This run uses the ASAP7 PDK with modified .lib files. The gates' delay, capacitance and power values were changed, so the results differ from those of the original ASAP7. The other PDK files (.lef, .gds, wire RC) are unchanged.

### config.mk
export PLATFORM = asap7
export DESIGN_NAME = sprite_move_scheduler_flat
export DESIGN_NICKNAME = d
export VERILOG_FILES = /design/src/rtl/sprite_move_scheduler_if.sv /design/src/rtl/sprite_move_scheduler.sv /design/src/flat_wrapper.sv
export SDC_FILE = /design/constraint.sdc
export NUM_CORES = 1
export LEC_CHECK = 0
export BC_NLDM_LIB_FILES = /design/modified/asap7sc7p5t_AO_RVT_FF_nldm_211120.lib /design/modified/asap7sc7p5t_INVBUF_RVT_FF_nldm_220122.lib /design/modified/asap7sc7p5t_OA_RVT_FF_nldm_211120.lib /design/modified/asap7sc7p5t_SIMPLE_RVT_FF_nldm_211120.lib /design/modified/asap7sc7p5t_SEQ_RVT_FF_nldm_220123.lib
export BUFFER_PORTS_ARGS = -buffer_cell BUFx2_ASAP7_75t_R
export CAP_MARGIN = 10
export CORE_ASPECT_RATIO = 0.75
export CORE_MARGIN = 2.5
export CORE_UTILIZATION = 45
export CORNER = BC
export CTS_CLUSTER_SIZE = 40
export DETAILED_ROUTE_END_ITERATION = 10
export PLACE_DENSITY = 0.68
export SLEW_MARGIN = 20
export SYNTH_ARGS = -nofsm -noshare
export SYNTH_HDL_FRONTEND = slang
export SYNTH_SLANG_ARGS = --single-unit
export TNS_END_PERCENT = 20
### constraint.sdc
# times in ps, capacitances in fF
create_clock -name clk -period 335 [get_ports clk]
set_input_delay 50.25 -clock clk [delete_from_list [all_inputs] [get_ports clk]]
set_output_delay 50.25 -clock clk [all_outputs]
set_load 1 [all_outputs]
### src/rtl/sprite_move_scheduler_if.sv
// Sprite move request/ack bundle and registered position outputs.
// master drives requests and frame events; slave is the scheduler.
interface sprite_move_scheduler_if;
  logic       frame_tick;
  logic [1:0] req;
  logic [1:0] dir0;
  logic [1:0] dir1;
  logic [1:0] ack;
  logic       grant_id;
  logic       busy;
  logic [9:0] posX;
  logic [9:0] posY;

  modport master (
    output frame_tick, req, dir0, dir1,
    input  ack, grant_id, busy, posX, posY
  );

  modport slave (
    input  frame_tick, req, dir0, dir1,
    output ack, grant_id, busy, posX, posY
  );
endinterface

### src/rtl/sprite_move_scheduler.sv
// Round-robin sprite mover: one bounded step per frame event.
// Define SPRITE_WRAP_EN to wrap at the screen edges instead of clamping.
module sprite_move_scheduler #(
  parameter int H_MAX    = 640,
  parameter int V_MAX    = 480,
  parameter int SPRITE_W = 32,
  parameter int SPRITE_H = 32,
  parameter int STEP     = 8,
  parameter int X_INIT   = 304,
  parameter int Y_INIT   = 224
) (
  input logic clk,
  input logic reset,
  sprite_move_scheduler_if.slave bus
);

  localparam int X_LIM = H_MAX - SPRITE_W;
  localparam int Y_LIM = V_MAX - SPRITE_H;

  localparam logic signed [10:0] STEP_S = 11'(STEP);
  localparam logic signed [10:0] XLIM_S = 11'(X_LIM);
  localparam logic signed [10:0] YLIM_S = 11'(Y_LIM);

`ifdef SPRITE_WRAP_EN
  localparam logic [9:0] X_UNDER = 10'(X_LIM);
  localparam logic [9:0] X_OVER  = 10'd0;
  localparam logic [9:0] Y_UNDER = 10'(Y_LIM);
  localparam logic [9:0] Y_OVER  = 10'd0;
`else
  localparam logic [9:0] X_UNDER = 10'd0;
  localparam logic [9:0] X_OVER  = 10'(X_LIM);
  localparam logic [9:0] Y_UNDER = 10'd0;
  localparam logic [9:0] Y_OVER  = 10'(Y_LIM);
`endif

  typedef enum logic [1:0] {
    S_IDLE,
    S_GRANT,
    S_APPLY,
    S_ACK
  } state_e;

  state_e     state_q, state_d;
  logic       tick_q;
  logic       ptr_q, ptr_d;
  logic       win_q, win_d;
  logic       gid_q, gid_d;
  logic [1:0] dir_q, dir_d;
  logic [9:0] posx_q, posx_d;
  logic [9:0] posy_q, posy_d;

  logic       tick_evt;
  logic       any_req;
  logic       win_c;
  logic [9:0] nx, ny;

  logic signed [10:0] x_dec, x_inc;
  logic signed [10:0] y_dec, y_inc;

  assign tick_evt = bus.frame_tick & ~tick_q;
  assign any_req  = |bus.req;

  // A lone requester wins outright; a tie goes to the pointer.
  always_comb begin
    win_c = ptr_q;
    unique case (bus.req)
      2'b01:   win_c = 1'b0;
      2'b10:   win_c = 1'b1;
      default: win_c = ptr_q;
    endcase
  end

  assign x_dec = $signed({1'b0, posx_q}) - STEP_S;
  assign x_inc = $signed({1'b0, posx_q}) + STEP_S;
  assign y_dec = $signed({1'b0, posy_q}) - STEP_S;
  assign y_inc = $signed({1'b0, posy_q}) + STEP_S;

  always_comb begin
    nx = posx_q;
    ny = posy_q;
    unique case (dir_q)
      2'b00: ny = (y_dec < 0) ? Y_UNDER : y_dec[9:0];
      2'b01: ny = (y_inc > YLIM_S) ? Y_OVER : y_inc[9:0];
      2'b10: nx = (x_dec < 0) ? X_UNDER : x_dec[9:0];
      2'b11: nx = (x_inc > XLIM_S) ? X_OVER : x_inc[9:0];
      default: ;
    endcase
  end

  always_comb begin
    state_d = state_q;
    ptr_d   = ptr_q;
    win_d   = win_q;
    gid_d   = gid_q;
    dir_d   = dir_q;
    posx_d  = posx_q;
    posy_d  = posy_q;
    unique case (state_q)
      S_IDLE: begin
        if (tick_evt && any_req) state_d = S_GRANT;
      end
      S_GRANT: begin
        if (any_req) begin
          win_d   = win_c;
          gid_d   = win_c;
          dir_d   = win_c ? bus.dir1 : bus.dir0;
          state_d = S_APPLY;
        end else begin
          state_d = S_IDLE;
        end
      end
      S_APPLY: begin
        posx_d  = nx;
        posy_d  = ny;
        state_d = S_ACK;
      end
      S_ACK: begin
        ptr_d   = ~win_q;
        state_d = S_IDLE;
      end
      default: state_d = S_IDLE;
    endcase
  end

  // Tick history resets high so a tick held through reset is not an edge.
  always_ff @(posedge clk or negedge reset) begin
    if (!reset) begin
      state_q <= S_IDLE;
      tick_q  <= 1'b1;
      ptr_q   <= 1'b0;
      win_q   <= 1'b0;
      gid_q   <= 1'b0;
      dir_q   <= 2'b00;
      posx_q  <= 10'(X_INIT);
      posy_q  <= 10'(Y_INIT);
    end else begin
      state_q <= state_d;
      tick_q  <= bus.frame_tick;
      ptr_q   <= ptr_d;
      win_q   <= win_d;
      gid_q   <= gid_d;
      dir_q   <= dir_d;
      posx_q  <= posx_d;
      posy_q  <= posy_d;
    end
  end

  always_comb begin
    bus.ack = 2'b00;
    if (state_q == S_ACK) bus.ack = win_q ? 2'b10 : 2'b01;
  end

  assign bus.busy     = (state_q != S_IDLE);
  assign bus.grant_id = (state_q == S_GRANT && any_req) ? win_c : gid_q;
  assign bus.posX     = posx_q;
  assign bus.posY     = posy_q;

endmodule
### src/flat_wrapper.sv
// flat-port wrapper written by rule: the top's interface ports become plain ports
module sprite_move_scheduler_flat 
#(
  parameter int H_MAX    = 640,
  parameter int V_MAX    = 480,
  parameter int SPRITE_W = 32,
  parameter int SPRITE_H = 32,
  parameter int STEP     = 8,
  parameter int X_INIT   = 304,
  parameter int Y_INIT   = 224
)
  (clk, reset, bus_frame_tick, bus_req, bus_dir0, bus_dir1, bus_ack, bus_grant_id, bus_busy, bus_posX, bus_posY);
  sprite_move_scheduler_if bus_i ();
  input logic clk;
  input logic reset;
  input wire logic [$bits(bus_i.frame_tick)-1:0] bus_frame_tick;
  input wire logic [$bits(bus_i.req)-1:0] bus_req;
  input wire logic [$bits(bus_i.dir0)-1:0] bus_dir0;
  input wire logic [$bits(bus_i.dir1)-1:0] bus_dir1;
  output wire logic [$bits(bus_i.ack)-1:0] bus_ack;
  output wire logic [$bits(bus_i.grant_id)-1:0] bus_grant_id;
  output wire logic [$bits(bus_i.busy)-1:0] bus_busy;
  output wire logic [$bits(bus_i.posX)-1:0] bus_posX;
  output wire logic [$bits(bus_i.posY)-1:0] bus_posY;
  assign bus_i.frame_tick = bus_frame_tick;
  assign bus_i.req = bus_req;
  assign bus_i.dir0 = bus_dir0;
  assign bus_i.dir1 = bus_dir1;
  assign bus_ack = bus_i.ack;
  assign bus_grant_id = bus_i.grant_id;
  assign bus_busy = bus_i.busy;
  assign bus_posX = bus_i.posX;
  assign bus_posY = bus_i.posY;
  sprite_move_scheduler #(.H_MAX(H_MAX), .V_MAX(V_MAX), .SPRITE_W(SPRITE_W), .SPRITE_H(SPRITE_H), .STEP(STEP), .X_INIT(X_INIT), .Y_INIT(Y_INIT)) u_core (.clk(clk), .reset(reset), .bus(bus_i));
endmodule
### asap7_excerpts/config.mk
# Some lines of asap7/config.mk
# The design's config.mk overrides what is set with ?=.
export DONT_USE_CELLS          = *x1p*_ASAP7* *xp*_ASAP7*
export DONT_USE_CELLS          += SDF* ICG*
export MIN_ROUTING_LAYER       ?= M2
export MIN_CLK_ROUTING_LAYER   ?= M4
export MAX_ROUTING_LAYER       ?= M7
### asap7_excerpts/tech.lef
# Some lines of asap7/lef/asap7_tech_1x_201209.lef
LAYER M2
  TYPE ROUTING ;
  DIRECTION HORIZONTAL ;
  WIDTH 0.018 ;
  PITCH 0.045 0.036 ;
END M2
LAYER M3
  TYPE ROUTING ;
  DIRECTION VERTICAL ;
  PITCH 0.036 ;
  WIDTH 0.018 ;
END M3
LAYER M4
  TYPE ROUTING ;
  DIRECTION HORIZONTAL ;
  PITCH 0.048 ;
  WIDTH 0.024 ;
END M4
LAYER M5
  TYPE ROUTING ;
  DIRECTION VERTICAL ;
  PITCH 0.048 ;
  WIDTH 0.024 ;
END M5
LAYER M6
  TYPE ROUTING ;
  DIRECTION HORIZONTAL ;
  PITCH 0.064 ;
  WIDTH 0.032 ;
END M6
LAYER M7
  TYPE ROUTING ;
  DIRECTION VERTICAL ;
  PITCH 0.064 ;
  WIDTH 0.032 ;
  TYPE ROUTING ;
  DIRECTION VERTICAL ;
END M7
# Some lines of asap7/lef/asap7sc7p5t_28_R_1x_220121a.lef
SITE asap7sc7p5t
  CLASS CORE ;
  SIZE 0.054 BY 0.270 ;
END asap7sc7p5t
### asap7_excerpts/setRC.tcl
# Some lines of asap7/setRC.tcl
# kohm/um and fF/um, for estimates until the routed wires are extracted.
set_layer_rc -layer M2 -resistance 4.62311E-02 -capacitance 1.84542E-01
set_layer_rc -layer M3 -resistance 3.63251E-02 -capacitance 1.53955E-01
set_layer_rc -layer M4 -resistance 2.03083E-02 -capacitance 1.89434E-01
set_layer_rc -layer M5 -resistance 1.93005E-02 -capacitance 1.71593E-01
set_layer_rc -layer M6 -resistance 1.18619E-02 -capacitance 1.76146E-01
set_layer_rc -layer M7 -resistance 1.25311E-02 -capacitance 1.47030E-01
set_wire_rc -signal -resistance 3.23151E-02 -capacitance 1.73323E-01
set_wire_rc -clock -resistance 5.13971E-02 -capacitance 1.44549E-01
### asap7_excerpts/modified/cells.lib
/* modified .lib (not the original values) */
/* Excerpt of the modified library that the flow read. Cells: for some kinds of gate, the type with
   the most instances after synthesis of run 1. It also covers part of the worst setup path after
   layout of run 1. Delay tables are given for some arcs of that path, cut to the rows and columns
   near its slews and loads. Where several tables fit an arc's edges, the slowest sets its delay;
   tables that set no delay on this path are left out. The other tables are samples, cut to their
   first index points. Units and nominal conditions, the same in each file, are given once. Other
   cells, attributes and tables are omitted. */
/* /design/modified/asap7sc7p5t_AO_RVT_FF_nldm_211120.lib (modified) */
library (asap7sc7p5t_AO_RVT_FF_nldm_211120) {
  delay_model : table_lookup;
  capacitive_load_unit (1,ff);
  leakage_power_unit : "1pW";
  time_unit : "1ps";
  voltage_unit : "1V";
  nom_voltage : 0.77;
  lu_table_template (delay_template_7x7_x1) {
    variable_1 : input_net_transition;
    variable_2 : total_output_net_capacitance;
  }
  cell (AO21x1_ASAP7_75t_R) {
    area : 0.08748;
    leakage_power () {
      value : 38.5471;
    }
    pin (Y) {
      direction : output;
      function : "(A1 * A2) + (B)";
    }
    pin (A1) {
      direction : input;
      capacitance : 0.489806;
    }
    pin (A2) {
      direction : input;
      capacitance : 0.500997;
    }
    pin (B) {
      direction : input;
      capacitance : 0.501226;
    }
  }
  cell (AOI21x1_ASAP7_75t_R) {
    area : 0.11664;
    pin (Y) {
      direction : output;
      function : "(!A1 * !B) + (!A2 * !B)";
      timing () {
        related_pin : "B";
        timing_sense : negative_unate;
        timing_type : combinational;
        when : "(A1 * !A2)";
        cell_rise (delay_template_7x7_x1) {
          index_1 ("5, 10");
          index_2 ("0.72, 1.44, 2.88");
          values ( \
            "10.0738, 12.5955, 17.5946", \
            "12.0293, 14.5803, 19.5495" \
          );
        }
      }
    }
    pin (A1) {
      direction : input;
      capacitance : 0.979434;
    }
    pin (A2) {
      direction : input;
      capacitance : 0.860918;
    }
    pin (B) {
      direction : input;
      capacitance : 0.98088;
    }
  }
}
/* /design/modified/asap7sc7p5t_INVBUF_RVT_FF_nldm_220122.lib (modified) */
library (asap7sc7p5t_INVBUF_RVT_FF_nldm_211120) {
  lu_table_template (delay_template_7x7_x1) {
    variable_1 : input_net_transition;
    variable_2 : total_output_net_capacitance;
  }
  power_lut_template (power_template_7x7_x1) {
    variable_1 : input_transition_time;
    variable_2 : total_output_net_capacitance;
  }
  cell (BUFx2_ASAP7_75t_R) {
    area : 0.0729;
    leakage_power () {
      value : 60.885;
    }
    pin (Y) {
      direction : output;
      function : "A";
      timing () {
        related_pin : "A";
        timing_sense : positive_unate;
        timing_type : combinational;
        cell_rise (delay_template_7x7_x1) {
          index_1 ("20, 40");
          index_2 ("1.44, 2.88, 5.76");
          values ( \
            "21.8979, 24.8323, 30.0716", \
            "26.6467, 29.6755, 34.9321" \
          );
        }
      }
      internal_power () {
        related_pin : "A";
        rise_power (power_template_7x7_x1) {
          index_1 ("5, 10, 20");
          index_2 ("1.44, 2.88");
          values ( \
            "0.25685, 0.268571", \
            "0.249162, 0.259368", \
            "0.242634, 0.249765" \
          );
        }
      }
    }
    pin (A) {
      direction : input;
      capacitance : 0.525108;
    }
  }
  cell (INVx1_ASAP7_75t_R) {
    area : 0.04374;
    leakage_power () {
      value : 15.3296;
    }
    pin (Y) {
      direction : output;
      function : "!A";
    }
    pin (A) {
      direction : input;
      capacitance : 0.471764;
    }
  }
  cell (INVx2_ASAP7_75t_R) {
    area : 0.05832;
    pin (Y) {
      direction : output;
      function : "!A";
      timing () {
        related_pin : "A";
        timing_sense : negative_unate;
        timing_type : combinational;
        cell_fall (delay_template_7x7_x1) {
          index_1 ("40, 80");
          index_2 ("1.44, 2.88");
          values ( \
            "11.8184, 16.9213", \
            "14.6022, 21.3719" \
          );
        }
      }
    }
    pin (A) {
      direction : input;
      capacitance : 0.91111;
    }
  }
}
/* /design/modified/asap7sc7p5t_OA_RVT_FF_nldm_211120.lib (modified) */
library (asap7sc7p5t_OA_RVT_FF_nldm_211120) {
  lu_table_template (delay_template_7x7_x1) {
    variable_1 : input_net_transition;
    variable_2 : total_output_net_capacitance;
  }
  cell (OA211x2_ASAP7_75t_R) {
    area : 0.11664;
    leakage_power () {
      value : 49.4415;
    }
    pin (Y) {
      direction : output;
      function : "(A1 * B * C) + (A2 * B * C)";
      timing () {
        related_pin : "B";
        timing_sense : positive_unate;
        timing_type : combinational;
        when : "(A1 * A2 * C)";
        cell_fall (delay_template_7x7_x1) {
          index_1 ("20, 40, 80");
          index_2 ("1.44, 2.88");
          values ( \
            "31.7963, 34.82", \
            "39.1044, 42.0942", \
            "51.1173, 54.3378" \
          );
        }
      }
    }
    pin (A1) {
      direction : input;
      capacitance : 0.38964;
    }
    pin (A2) {
      direction : input;
      capacitance : 0.410702;
    }
    pin (B) {
      direction : input;
      capacitance : 0.314652;
    }
    pin (C) {
      direction : input;
      capacitance : 0.322028;
    }
  }
}
/* /design/modified/asap7sc7p5t_SIMPLE_RVT_FF_nldm_211120.lib (modified) */
library (asap7sc7p5t_SIMPLE_RVT_FF_nldm_250407) {
  lu_table_template (delay_template_7x7) {
    variable_1 : input_net_transition;
    variable_2 : total_output_net_capacitance;
  }
  power_lut_template (power_template_7x7) {
    variable_1 : input_transition_time;
    variable_2 : total_output_net_capacitance;
  }
  cell (AND2x2_ASAP7_75t_R) {
    area : 0.08748;
    pin (Y) {
      direction : output;
      function : "(A * B)";
      timing () {
        related_pin : "B";
        timing_sense : positive_unate;
        timing_type : combinational;
        cell_fall (delay_template_7x7) {
          index_1 ("5, 10, 20");
          index_2 ("1.44, 2.88, 5.76");
          values ( \
            "20.7548, 24.0972, 29.7896", \
            "23.2015, 26.5442, 32.2418", \
            "27.9667, 31.2866, 37.0092" \
          );
        }
      }
    }
    pin (A) {
      direction : input;
      capacitance : 0.554216;
    }
    pin (B) {
      direction : input;
      capacitance : 0.565471;
    }
  }
  cell (AND3x1_ASAP7_75t_R) {
    area : 0.08748;
    cell_leakage_power : 35.4653;
    leakage_power () {
      value : 35.4653;
    }
    pin (Y) {
      direction : output;
      function : "(A * B * C)";
      internal_power () {
        related_pin : "C";
        rise_power (power_template_7x7) {
          index_1 ("5, 10, 20");
          index_2 ("0.72, 1.44, 2.88");
          values ( \
            "0.315049, 0.323604, 0.333929", \
            "0.305759, 0.314222, 0.324579", \
            "0.29714, 0.302676, 0.311902" \
          );
        }
      }
    }
    pin (A) {
      direction : input;
      capacitance : 0.640256;
    }
    pin (B) {
      direction : input;
      capacitance : 0.600198;
    }
    pin (C) {
      direction : input;
      capacitance : 0.632509;
    }
  }
  cell (MAJx2_ASAP7_75t_R) {
    area : 0.13122;
    cell_leakage_power : 75.4583;
    leakage_power () {
      value : 75.4583;
    }
    pin (Y) {
      direction : output;
      function : "(A * B) + (A * C) + (B * C)";
      timing () {
        related_pin : "A";
        timing_sense : positive_unate;
        timing_type : combinational;
        cell_rise (delay_template_7x7) {
          index_1 ("5, 10");
          index_2 ("1.44, 2.88");
          values ( \
            "18.5878, 21.4636", \
            "20.2033, 23.0747" \
          );
        }
      }
    }
    pin (A) {
      direction : input;
      capacitance : 0.475264;
    }
    pin (B) {
      direction : input;
      capacitance : 0.900504;
    }
    pin (C) {
      direction : input;
      capacitance : 0.775483;
    }
  }
  cell (NAND2x1_ASAP7_75t_R) {
    area : 0.08748;
    cell_leakage_power : 49.6555;
    leakage_power () {
      value : 49.6555;
    }
    pin (Y) {
      direction : output;
      function : "(!A) + (!B)";
      timing () {
        related_pin : "A";
        timing_sense : negative_unate;
        timing_type : combinational;
        cell_rise (delay_template_7x7) {
          index_1 ("5, 10, 20");
          index_2 ("0.72, 1.44, 2.88");
          values ( \
            "9.84877, 12.3916, 17.3346", \
            "11.9304, 14.4884, 19.465", \
            "15.6138, 18.6574, 23.8303" \
          );
        }
      }
    }
    pin (A) {
      direction : input;
      capacitance : 0.863184;
    }
    pin (B) {
      direction : input;
      capacitance : 0.86444;
    }
  }
  cell (NOR2x1_ASAP7_75t_R) {
    area : 0.08748;
    cell_leakage_power : 27.065;
    leakage_power () {
      value : 27.065;
    }
    pin (Y) {
      direction : output;
      function : "(!A * !B)";
      timing () {
        related_pin : "A";
        timing_sense : negative_unate;
        timing_type : combinational;
        cell_rise (delay_template_7x7) {
          index_1 ("5, 10");
          index_2 ("0.72, 1.44, 2.88");
          values ( \
            "10.3653, 13.2512, 18.8955", \
            "12.2271, 15.2051, 20.8777" \
          );
        }
      }
    }
    pin (A) {
      direction : input;
      capacitance : 0.849763;
    }
    pin (B) {
      direction : input;
      capacitance : 0.861268;
    }
  }
  cell (OR3x1_ASAP7_75t_R) {
    area : 0.08748;
    cell_leakage_power : 37.8595;
    leakage_power () {
      value : 37.8595;
    }
    pin (Y) {
      direction : output;
      function : "(A) + (B) + (C)";
      timing () {
        related_pin : "A";
        timing_sense : positive_unate;
        timing_type : combinational;
        cell_rise (delay_template_7x7) {
          index_1 ("5, 10, 20");
          index_2 ("0.72, 1.44");
          values ( \
            "14.3792, 17.3752", \
            "16.4048, 19.4046", \
            "19.1716, 22.2146" \
          );
        }
      }
    }
    pin (A) {
      direction : input;
      capacitance : 0.666769;
    }
    pin (B) {
      direction : input;
      capacitance : 0.625451;
    }
    pin (C) {
      direction : input;
      capacitance : 0.659193;
    }
  }
  cell (TIEHIx1_ASAP7_75t_R) {
    area : 0.04374;
    cell_leakage_power : 0.467017;
    leakage_power () {
      value : 0.467017;
    }
    pin (H) {
      direction : output;
      function : "1";
    }
  }
  cell (XNOR2x2_ASAP7_75t_R) {
    area : 0.16038;
    cell_leakage_power : 80.2698;
    leakage_power () {
      value : 80.2698;
    }
    pin (Y) {
      direction : output;
      function : "(A * B) + (!A * !B)";
      timing () {
        related_pin : "A";
        timing_sense : non_unate;
        timing_type : combinational;
        cell_rise (delay_template_7x7) {
          index_1 ("5, 10");
          index_2 ("1.44, 2.88");
          values ( \
            "30.0662, 33.3539", \
            "31.7415, 35.0371" \
          );
        }
      }
    }
    pin (A) {
      direction : input;
      capacitance : 0.941549;
    }
    pin (B) {
      direction : input;
      capacitance : 0.882476;
    }
  }
}
/* /design/modified/asap7sc7p5t_SEQ_RVT_FF_nldm_220123.lib (modified) */
library (asap7sc7p5t_SEQ_RVT_FF_nldm_220123) {
  lu_table_template (delay_template_7x7) {
    variable_1 : input_net_transition;
    variable_2 : total_output_net_capacitance;
  }
  power_lut_template (passive_power_template_7x1) {
    variable_1 : input_transition_time;
  }
  cell (DFFASRHQNx1_ASAP7_75t_R) {
    area : 0.37908;
    leakage_power () {
      value : 127.75;
    }
    pin (QN) {
      direction : output;
      function : "IQN";
      timing () {
        related_pin : "CLK";
        timing_sense : non_unate;
        timing_type : rising_edge;
        cell_rise (delay_template_7x7) {
          index_1 ("10, 20, 40");
          index_2 ("5.76, 11.52, 23.04");
          values ( \
            "66.1358, 85.1108, 120.436", \
            "69.2531, 88.221, 123.547", \
            "73.7699, 92.73, 128.078" \
          );
        }
      }
    }
    pin (CLK) {
      direction : input;
      capacitance : 0.427679;
      internal_power () {
        when : "(!D * !RESETN * !SETN * !QN)";
        rise_power (passive_power_template_7x1) {
          index_1 ("5, 10, 20");
          values ( \
            "0.27429, 0.270321, 0.266477" \
          );
        }
      }
    }
    pin (D) {
      direction : input;
      capacitance : 0.529915;
    }
    pin (RESETN) {
      direction : input;
      capacitance : 0.682473;
    }
    pin (SETN) {
      direction : input;
      capacitance : 0.989791;
    }
    ff (IQN,IQNN) {
      clear : "!SETN";
      clocked_on : "CLK";
      next_state : "!D";
      preset : "!RESETN";
    }
  }
}
The following results are with the modified .lib, not the original.
Use of the excerpt's cells after synthesis of run 1
{"lib_cell": "INVx1", "count": 24, "area_um2": 1.050}
{"lib_cell": "BUFx2", "count": 22, "area_um2": 1.604}
{"lib_cell": "DFFASRHQNx1", "count": 21, "area_um2": 7.961}
{"lib_cell": "AND3x1", "count": 15, "area_um2": 1.312}
{"lib_cell": "AO21x1", "count": 14, "area_um2": 1.225}
{"lib_cell": "NAND2x1", "count": 11, "area_um2": 0.962}
{"lib_cell": "NOR2x1", "count": 10, "area_um2": 0.875}
{"lib_cell": "OA211x2", "count": 7, "area_um2": 0.816}
{"lib_cell": "OR3x1", "count": 7, "area_um2": 0.612}
{"lib_cell": "AOI21x1", "count": 6, "area_um2": 0.700}
{"lib_cell": "AND2x2", "count": 5, "area_um2": 0.437}
{"lib_cell": "XNOR2x2", "count": 3, "area_um2": 0.481}
{"lib_cell": "INVx2", "count": 2, "area_um2": 0.117}
{"lib_cell": "MAJx2", "count": 1, "area_um2": 0.131}
{"lib_cell": "TIEHIx1", "count": 1, "area_um2": 0.044}
{"lib_cell": "other types (21)", "count": 48, "area_um2": 6.080}
{"lib_cell": "all cells", "count": 197, "area_um2": 24.407}

Slew, load and delay along the final worst setup path of run 1
With extracted wires. A load is pins plus wire; the timer also models wire resistance, so a delay can differ from the table's value at that load.
{"block": "layout_launch", "path_type": "reg-to-output", "launch_clock_arrival_ps": 43.0}
{"lib_cell": "DFFASRHQNx1", "pins": "CLK to QN", "edges": "rise to rise", "wire_delay_in_ps": 0.0, "in_slew_ps": 30.5, "load_cap_fF": 8.45, "cell_delay_ps": 79.7}
{"lib_cell": "INVx2", "pins": "A to Y", "edges": "rise to fall", "wire_delay_in_ps": 1.7, "in_slew_ps": 71.3, "load_cap_fF": 1.88, "cell_delay_ps": 15.9}
{"lib_cell": "OA211x2", "pins": "B to Y", "edges": "fall to fall", "wire_delay_in_ps": 0.1, "in_slew_ps": 22.7, "load_cap_fF": 2.21, "cell_delay_ps": 34.3}
{"lib_cell": "AND2x2", "pins": "B to Y", "edges": "fall to fall", "wire_delay_in_ps": 0.1, "in_slew_ps": 14.3, "load_cap_fF": 1.04, "cell_delay_ps": 24.3}
{"lib_cell": "AOI21x1", "pins": "B to Y", "edges": "fall to rise", "wire_delay_in_ps": 0.1, "in_slew_ps": 9.4, "load_cap_fF": 1.23, "cell_delay_ps": 13.6}
{"lib_cell": "BUFx2", "pins": "A to Y", "edges": "rise to rise", "wire_delay_in_ps": 0.1, "in_slew_ps": 21.2, "load_cap_fF": 1.22, "cell_delay_ps": 21.7}
{"block": "layout_path_end", "arrival_ps": 234.7, "t_required_ps": 284.8, "slack_ps": 50.1}

The following results are with the modified .lib, not the original.
==> results of run 1 <==
## Yosys cell counts (2+ instances only)
cell type	instances
AND3x1	15
AO221x1	5
BUFx2	22
NOR2x1	10
DFFASRHQNx1	21
OA21x2	5
OR4x1	4
AOI21x1	6
OAI21x1	4
AOI211x1	2
INVx1	24
AND2x2	5
XNOR2x2	3
INVx2	2
OR3x1	7
AO22x1	4
NAND2x1	11
BUFx3	2
AO21x1	14
AO32x1	5
AND5x1	2
OA211x2	7
AND4x1	4
## through the flow
stage	setup slack, ps	total power [mW]	std cells	area (µm²)
after floorplan	70.4	0.432	222	25.5
after global placement	71.6	0.469	267	26.8
after detailed placement	69.4	0.469	267	26.8
after CTS	48.3	0.532	271	27.2
after global routing	39.4	0.556	272	27.3
final	50.1	0.529	272	27.3
## worst paths after layout
check	start	end	slack (ps)
setup / recovery	u_core.state_q[0]$_DFFE_PN0P_	bus_grant_id	50
hold / removal	reset	u_core.ptr_q$_DFFE_PN0P_	12
setup reg to reg	u_core.state_q[0]$_DFFE_PN0P_	u_core.bus.posX[6]$_DFFE_PN0P_	63
hold reg to reg	u_core.win_q$_DFFE_PN0P_	u_core.win_q$_DFFE_PN0P_	51
max in group asynchronous	reset	u_core.bus.posY[6]$_DFFE_PN1P_	276
min in group clk	bus_frame_tick	u_core.tick_q$_DFF_PN1_	19
## per-layer routing
layer / track usage, % / part of all wire [%]
M6: 0 / 0
M2: 9.66 / 41
M5: 0.734 / 2.8
M4: 2.23 / 15
M7: 0 / 0
M3: 6.46 / 41
## layout make-up
class | instances | share of cell area [%]
tap | 44 | 4.70
clock buffer | 4 | 1.66
multi-input combinational | 123 | 48.6
inverter | 26 | 4.28
timing repair buffer | 27 | 7.22
tie | 27 | 4.33
sequential | 21 | 29.2
## worst max-delay path, stage by stage, from the launching register on
cell         delay [ps]
DFFASRHQNx1          80
INVx2                16
OA211x2              34
AND2x2               24
AOI21x1              14
BUFx2                22
## report_power, final
part | total (mW) | internal, mW | switching (mW)
combinational | 0.296 | 0.152 | 0.143
sequential | 0.170 | 0.108 | 0.0629
clock | 0.0634 | 0.0370 | 0.0264
total | 0.529 | 0.297 | 0.233
## state kept, by name, summed over array words and instances (netlist names)
signal and cells:
u_core.tick_q 1, u_core.ptr_q 1, u_core.bus.posY 7, u_core.win_q 1, u_core.dir_q 2, u_core.state_q 2, u_core.bus.posX 7
## timing repair
| action | CTS | global route |
|---|---|---|
| hold endpoints to repair | 0 | 1 |
| endpoints found under the setup margin | 0 | 0 |
| hold buffers | 0 | 1 |
## logic make-up after synthesis
family | synth area share, %
compound gates | 28.2
xor+xnor | 2.63
fa+ha+maj | 0.538
buf+inv | 12.7
flops | 32.6
other cells | 0.358
simple gates | 23.0
## cells in the final DEF (no fill, tap or decap), types with 6 or more instances in the layout
master       netlist  final
AND3x1            15     15
AO21x1            14     14
AOI21x1            6      6
BUFx2             22     30
DFFASRHQNx1       21     21
INVx1             24     24
NAND2x1           11     11
NOR2x1            10     10
OA211x2            7      7
OR3x1              7      7
TIEHIx1            1     21
TIELOx1            1      6
==> run metrics, run 1 <==
Slew headroom approximately 74%; unrepaired setup endpoints after global routing no; Synth Register Bits 21; Util after Layout between 50% and 60%; final WL 502 µm; first-pass GRT wire length 783 µm; die area ~150 µm²; die extent in x around 14 µm; Port-buffer cells 26; WS Path Type reg -> out; CTS tree done; mean post-synth cell area 0.124 µm²; largest net degree at the start of global routing 22; vias in the first global route around 1600; H-tree levels 1; Hold Violations, Final 0; ANT cells 0; Num CTS Buffers 3; post-synthesis instance area roughly 24 µm²; Critical Path AT ~230 ps; DRT antenna net count 0; DRT M2 WL a little over 200 µm; Synth Flop Type DFFASRHQNx1; global-route usage over all layers under 10%; Worst Clk Skew approximately 3.4 ps; nature of the critical path startpoint flip-flop; Worst-Skew Late Latency approximately 44 ps; CP max FO 11; HPWL after detailed placement between 300 and 400 µm; Ys Warns 1; cell accounting for the most synthesized area DFFASRHQNx1; gr ovfl total 0; Layout area overhead 11.8%; top-area cell type share of the netlist area 32.6%; worst-margin pin slew 84.2 ps; drt first pass iters 3; clk slew on worst S/H paths 31 ps; CTS resizes 0; area taken by multi-input logic gates between 10 and 15 µm²; num ports 33; root buffer cell BUFx2; Post-CTS Setup Repair Bufs 0; M4 wire len about 74 µm; Peak VDD IR between 5 and 6 mV; pins over their slew limit 0; via count 1851; Die Y 11.4 µm; wire length per cell 1.85 µm; Hold Path Class in -> async; Seq/Total Area, Yosys around a third; status finished clean; Pwr Density 19400 nW/µm²; FF-to-FF path depth 5; Nets 238; setup TNS 0 ps; fill count about 300; WP data required ~280 ps; DR vias/cell approximately 6.8; synth unique cells 36; RD Place Congestion ~0.55; Initial Util between 40% and 50%; Static Leak ~7.6 nW; WL M3 ~210 µm; total of max-cap violations 0; crit end category output pin; Max clock buf depth 2; Tcrit/Tclk final 85.1%; share of layout cells above drive strength 1 26.3%; Site Rows 22; DR DRC count 0; CTS sink count 21; share of flip-flops with an asynchronous set or reset 100%; core area 50.0 µm²; f_max about 3500 MHz; worst hold slack about 12 ps; final setup fails 0; Sequential Area 7.96 µm²; min cycle time layout 285 ps; Gate Count Post-Synth 197; Iter 0 DRT Violations 41; synth top area cells DFFASRHQNx1 (33%), BUFx2 (6.6%), AND3x1 (5.4%), AO21x1 (5.0%), INVx1 (4.3%)
Power figures use the tool's default switching activity.
==> inputs of run 2 (changes only) <==
==> constraint.sdc (replaced) <==
# times in ps, capacitances in fF
create_clock -name clk -period 335 [get_ports clk]
set_input_delay 33.5 -clock clk [delete_from_list [all_inputs] [get_ports clk]]
set_output_delay 33.5 -clock clk [all_outputs]
set_load 1 [all_outputs]
The following results are with the modified .lib, not the original.
==> run metrics, run 2 (synthesized netlist as in run 1, its figures left out) <==
root buffer cell BUFx2; die area 154 µm² (unchanged); Iter 0 DRT Violations 42 (+2.4%); hold_buf cts 2 (+2); Critical Path AT 301 ps (+66 ps); first-pass GRT wire length 787 µm (+0.51%); CP Cell Sequence INVx2, OR3x1, OR4x1, XNOR2x2, AO22x1; slowest stage delay, CP 80 ps (about the same); share of layout cells above drive strength 1 27.0% (+0.64 points); crit end category flip-flop; Max clock buf depth 2 (unchanged); Slew headroom 73.3% (-0.35 points); final non-filler cell total 274 (+0.74%); via count 1858 (+0.38%); ANT cells 0 (unchanged); final WL 505 µm (+0.60%); die extent in x 13.5 µm (unchanged); total of max-cap violations 0 (unchanged); status finished clean; Static Leak 7.65 nW (+0.80%); DR vias/cell 6.78 (-0.35%); nature of the critical path startpoint flip-flop; most frequent cells in the layout BUFx2 (32), INVx1 (24), DFFASRHQNx1 (21), TIEHIx1 (21), AND3x1 (15); WS Path Type reg -> reg; clk slew on worst S/H paths 31 ps (about the same); DR DRC count 0 (unchanged); num ports 33 (unchanged); min cycle time layout 271 ps (-13.6 ps); Nets 240 (+0.84%); HPWL after detailed placement 394 µm (unchanged); WP data required 365 ps (+80 ps); global-route usage over all layers 3.91% (+0.014 points); drt first pass iters 4 (+1); Die Y 11.4 µm (unchanged); Peak VDD IR 5.16 mV (about the same); RD Place Congestion 0.546 (unchanged); CTS tree done; CTS resizes 0 (unchanged); pins over their slew limit 0 (unchanged); Initial Util 48.8% (unchanged); largest net degree at the start of global routing 22 (unchanged); Worst Clk Skew 3.43 ps (+0.00867 ps); f_max 3680 MHz (+5.0%); Placement Cell Area 26.8 µm² (unchanged); wire length per cell 1.84 µm (-0.14%); most common cell after layout, fill and taps aside BUFx2; Port-buffer cells 26 (unchanged); CTS sink count 21 (unchanged); setup TNS 0 ps (unchanged); vias in the first global route 1578 (+0.90%); unrepaired setup endpoints after global routing no; final setup fails 0 (unchanged); H-tree levels 1 (unchanged); Layout area overhead 12.4%; Tcrit/Tclk final 81.0% (-4.1 points); Cells after DPL 267 (unchanged); design area 27.4 µm² (+0.53%); Site Rows 22 (unchanged); CP max FO 11 (unchanged); Post-CTS Setup Repair Bufs 0 (unchanged); Num CTS Buffers 3 (unchanged); worst-margin pin slew 85.3 ps (+1.11 ps); DRT antenna net count 0 (unchanged); Worst-Skew Late Latency 44 ps (about the same); Max stage delay cell, worst path DFFASRHQNx1; core area 50.0 µm² (unchanged); Pwr Density 19300 nW/µm² (-0.49%); Pwr Total 0.530 mW (about the same); Hold Violations, Final 0 (unchanged); Hold Path Class in -> async; gr ovfl total 0 (unchanged); fill count 302 (+0.33%)
run 2: cell count changes in the layout (fill, tap and decap cells not counted), sizes merged:
cell / change
BUF: +2
run 2: path summary, 6_finish.rpt:
| path | from | end | slack, ps | depth (start not counted) |
|---|---|---|---|---|
| max | u_core.state_q[0]$_DFFE_PN0P_ | u_core.bus.posX[6]$_DFFE_PN0P_ | 64 | 5 |
| min | reset | u_core.bus.posX[3]$_DFFE_PN0P_ | 10 | 2 |
| max reg2reg | u_core.state_q[0]$_DFFE_PN0P_ | u_core.bus.posX[6]$_DFFE_PN0P_ | 64 | 5 |
| min reg2reg | u_core.win_q$_DFFE_PN0P_ | u_core.win_q$_DFFE_PN0P_ | 51 | 1 |
| max in group asynchronous | reset | u_core.bus.posY[6]$_DFFE_PN1P_ | 277 | 2 |
| min in group clk | bus_dir1[1] | u_core.dir_q[1]$_DFFE_PN0P_ | 17 | 4 |
run 2: layout make-up:
class / count / area [µm²] / area share, %
multi-input combinational: 123 / 13.3 / 48.4
inverter: 26 / 1.17 / 4.25
sequential: 21 / 7.96 / 29.0
timing repair buffer: 29 / 2.11 / 7.71
tap: 44 / 1.28 / 4.68
clock buffer: 4 / 0.452 / 1.65
tie: 27 / 1.18 / 4.31
run 2: metrics by stage:
step / utilization, % / hold WS, ps / setup slack [ps]
after floorplan: - / 3.84 / 70.4
after global placement: 53.5 / 37.1 / 71.6
after detailed placement: 53.5 / 37.6 / 69.4
after CTS: 54.7 / 0.220 / 62.9
after global routing: 54.8 / 7.83 / 53.5
final: 54.8 / 10.0 / 63.6
run 2: worst max-delay path: cells and delay by family, from the launching register on:
kind	cells	cell delay (ps)
xor gates and xnor gates	1	35
buffers and inverters	1	16
DFF	1	80
AOI/OAI and AO/OA	1	21
and+or+nand+nor	2	104
run 2: power breakdown:
| part | internal, mW | switching, mW |
|---|---|---|
| Sequential | 0.108 | 0.0630 |
| Combinational | 0.153 | 0.143 |
| Clock | 0.0370 | 0.0264 |
run 2: routing by layer:
metal	track usage, %	wire, µm
M2	9.63	205
M3	6.46	208
M4	2.28	74
M5	0.788	16
M6	0	0
M7	0	0
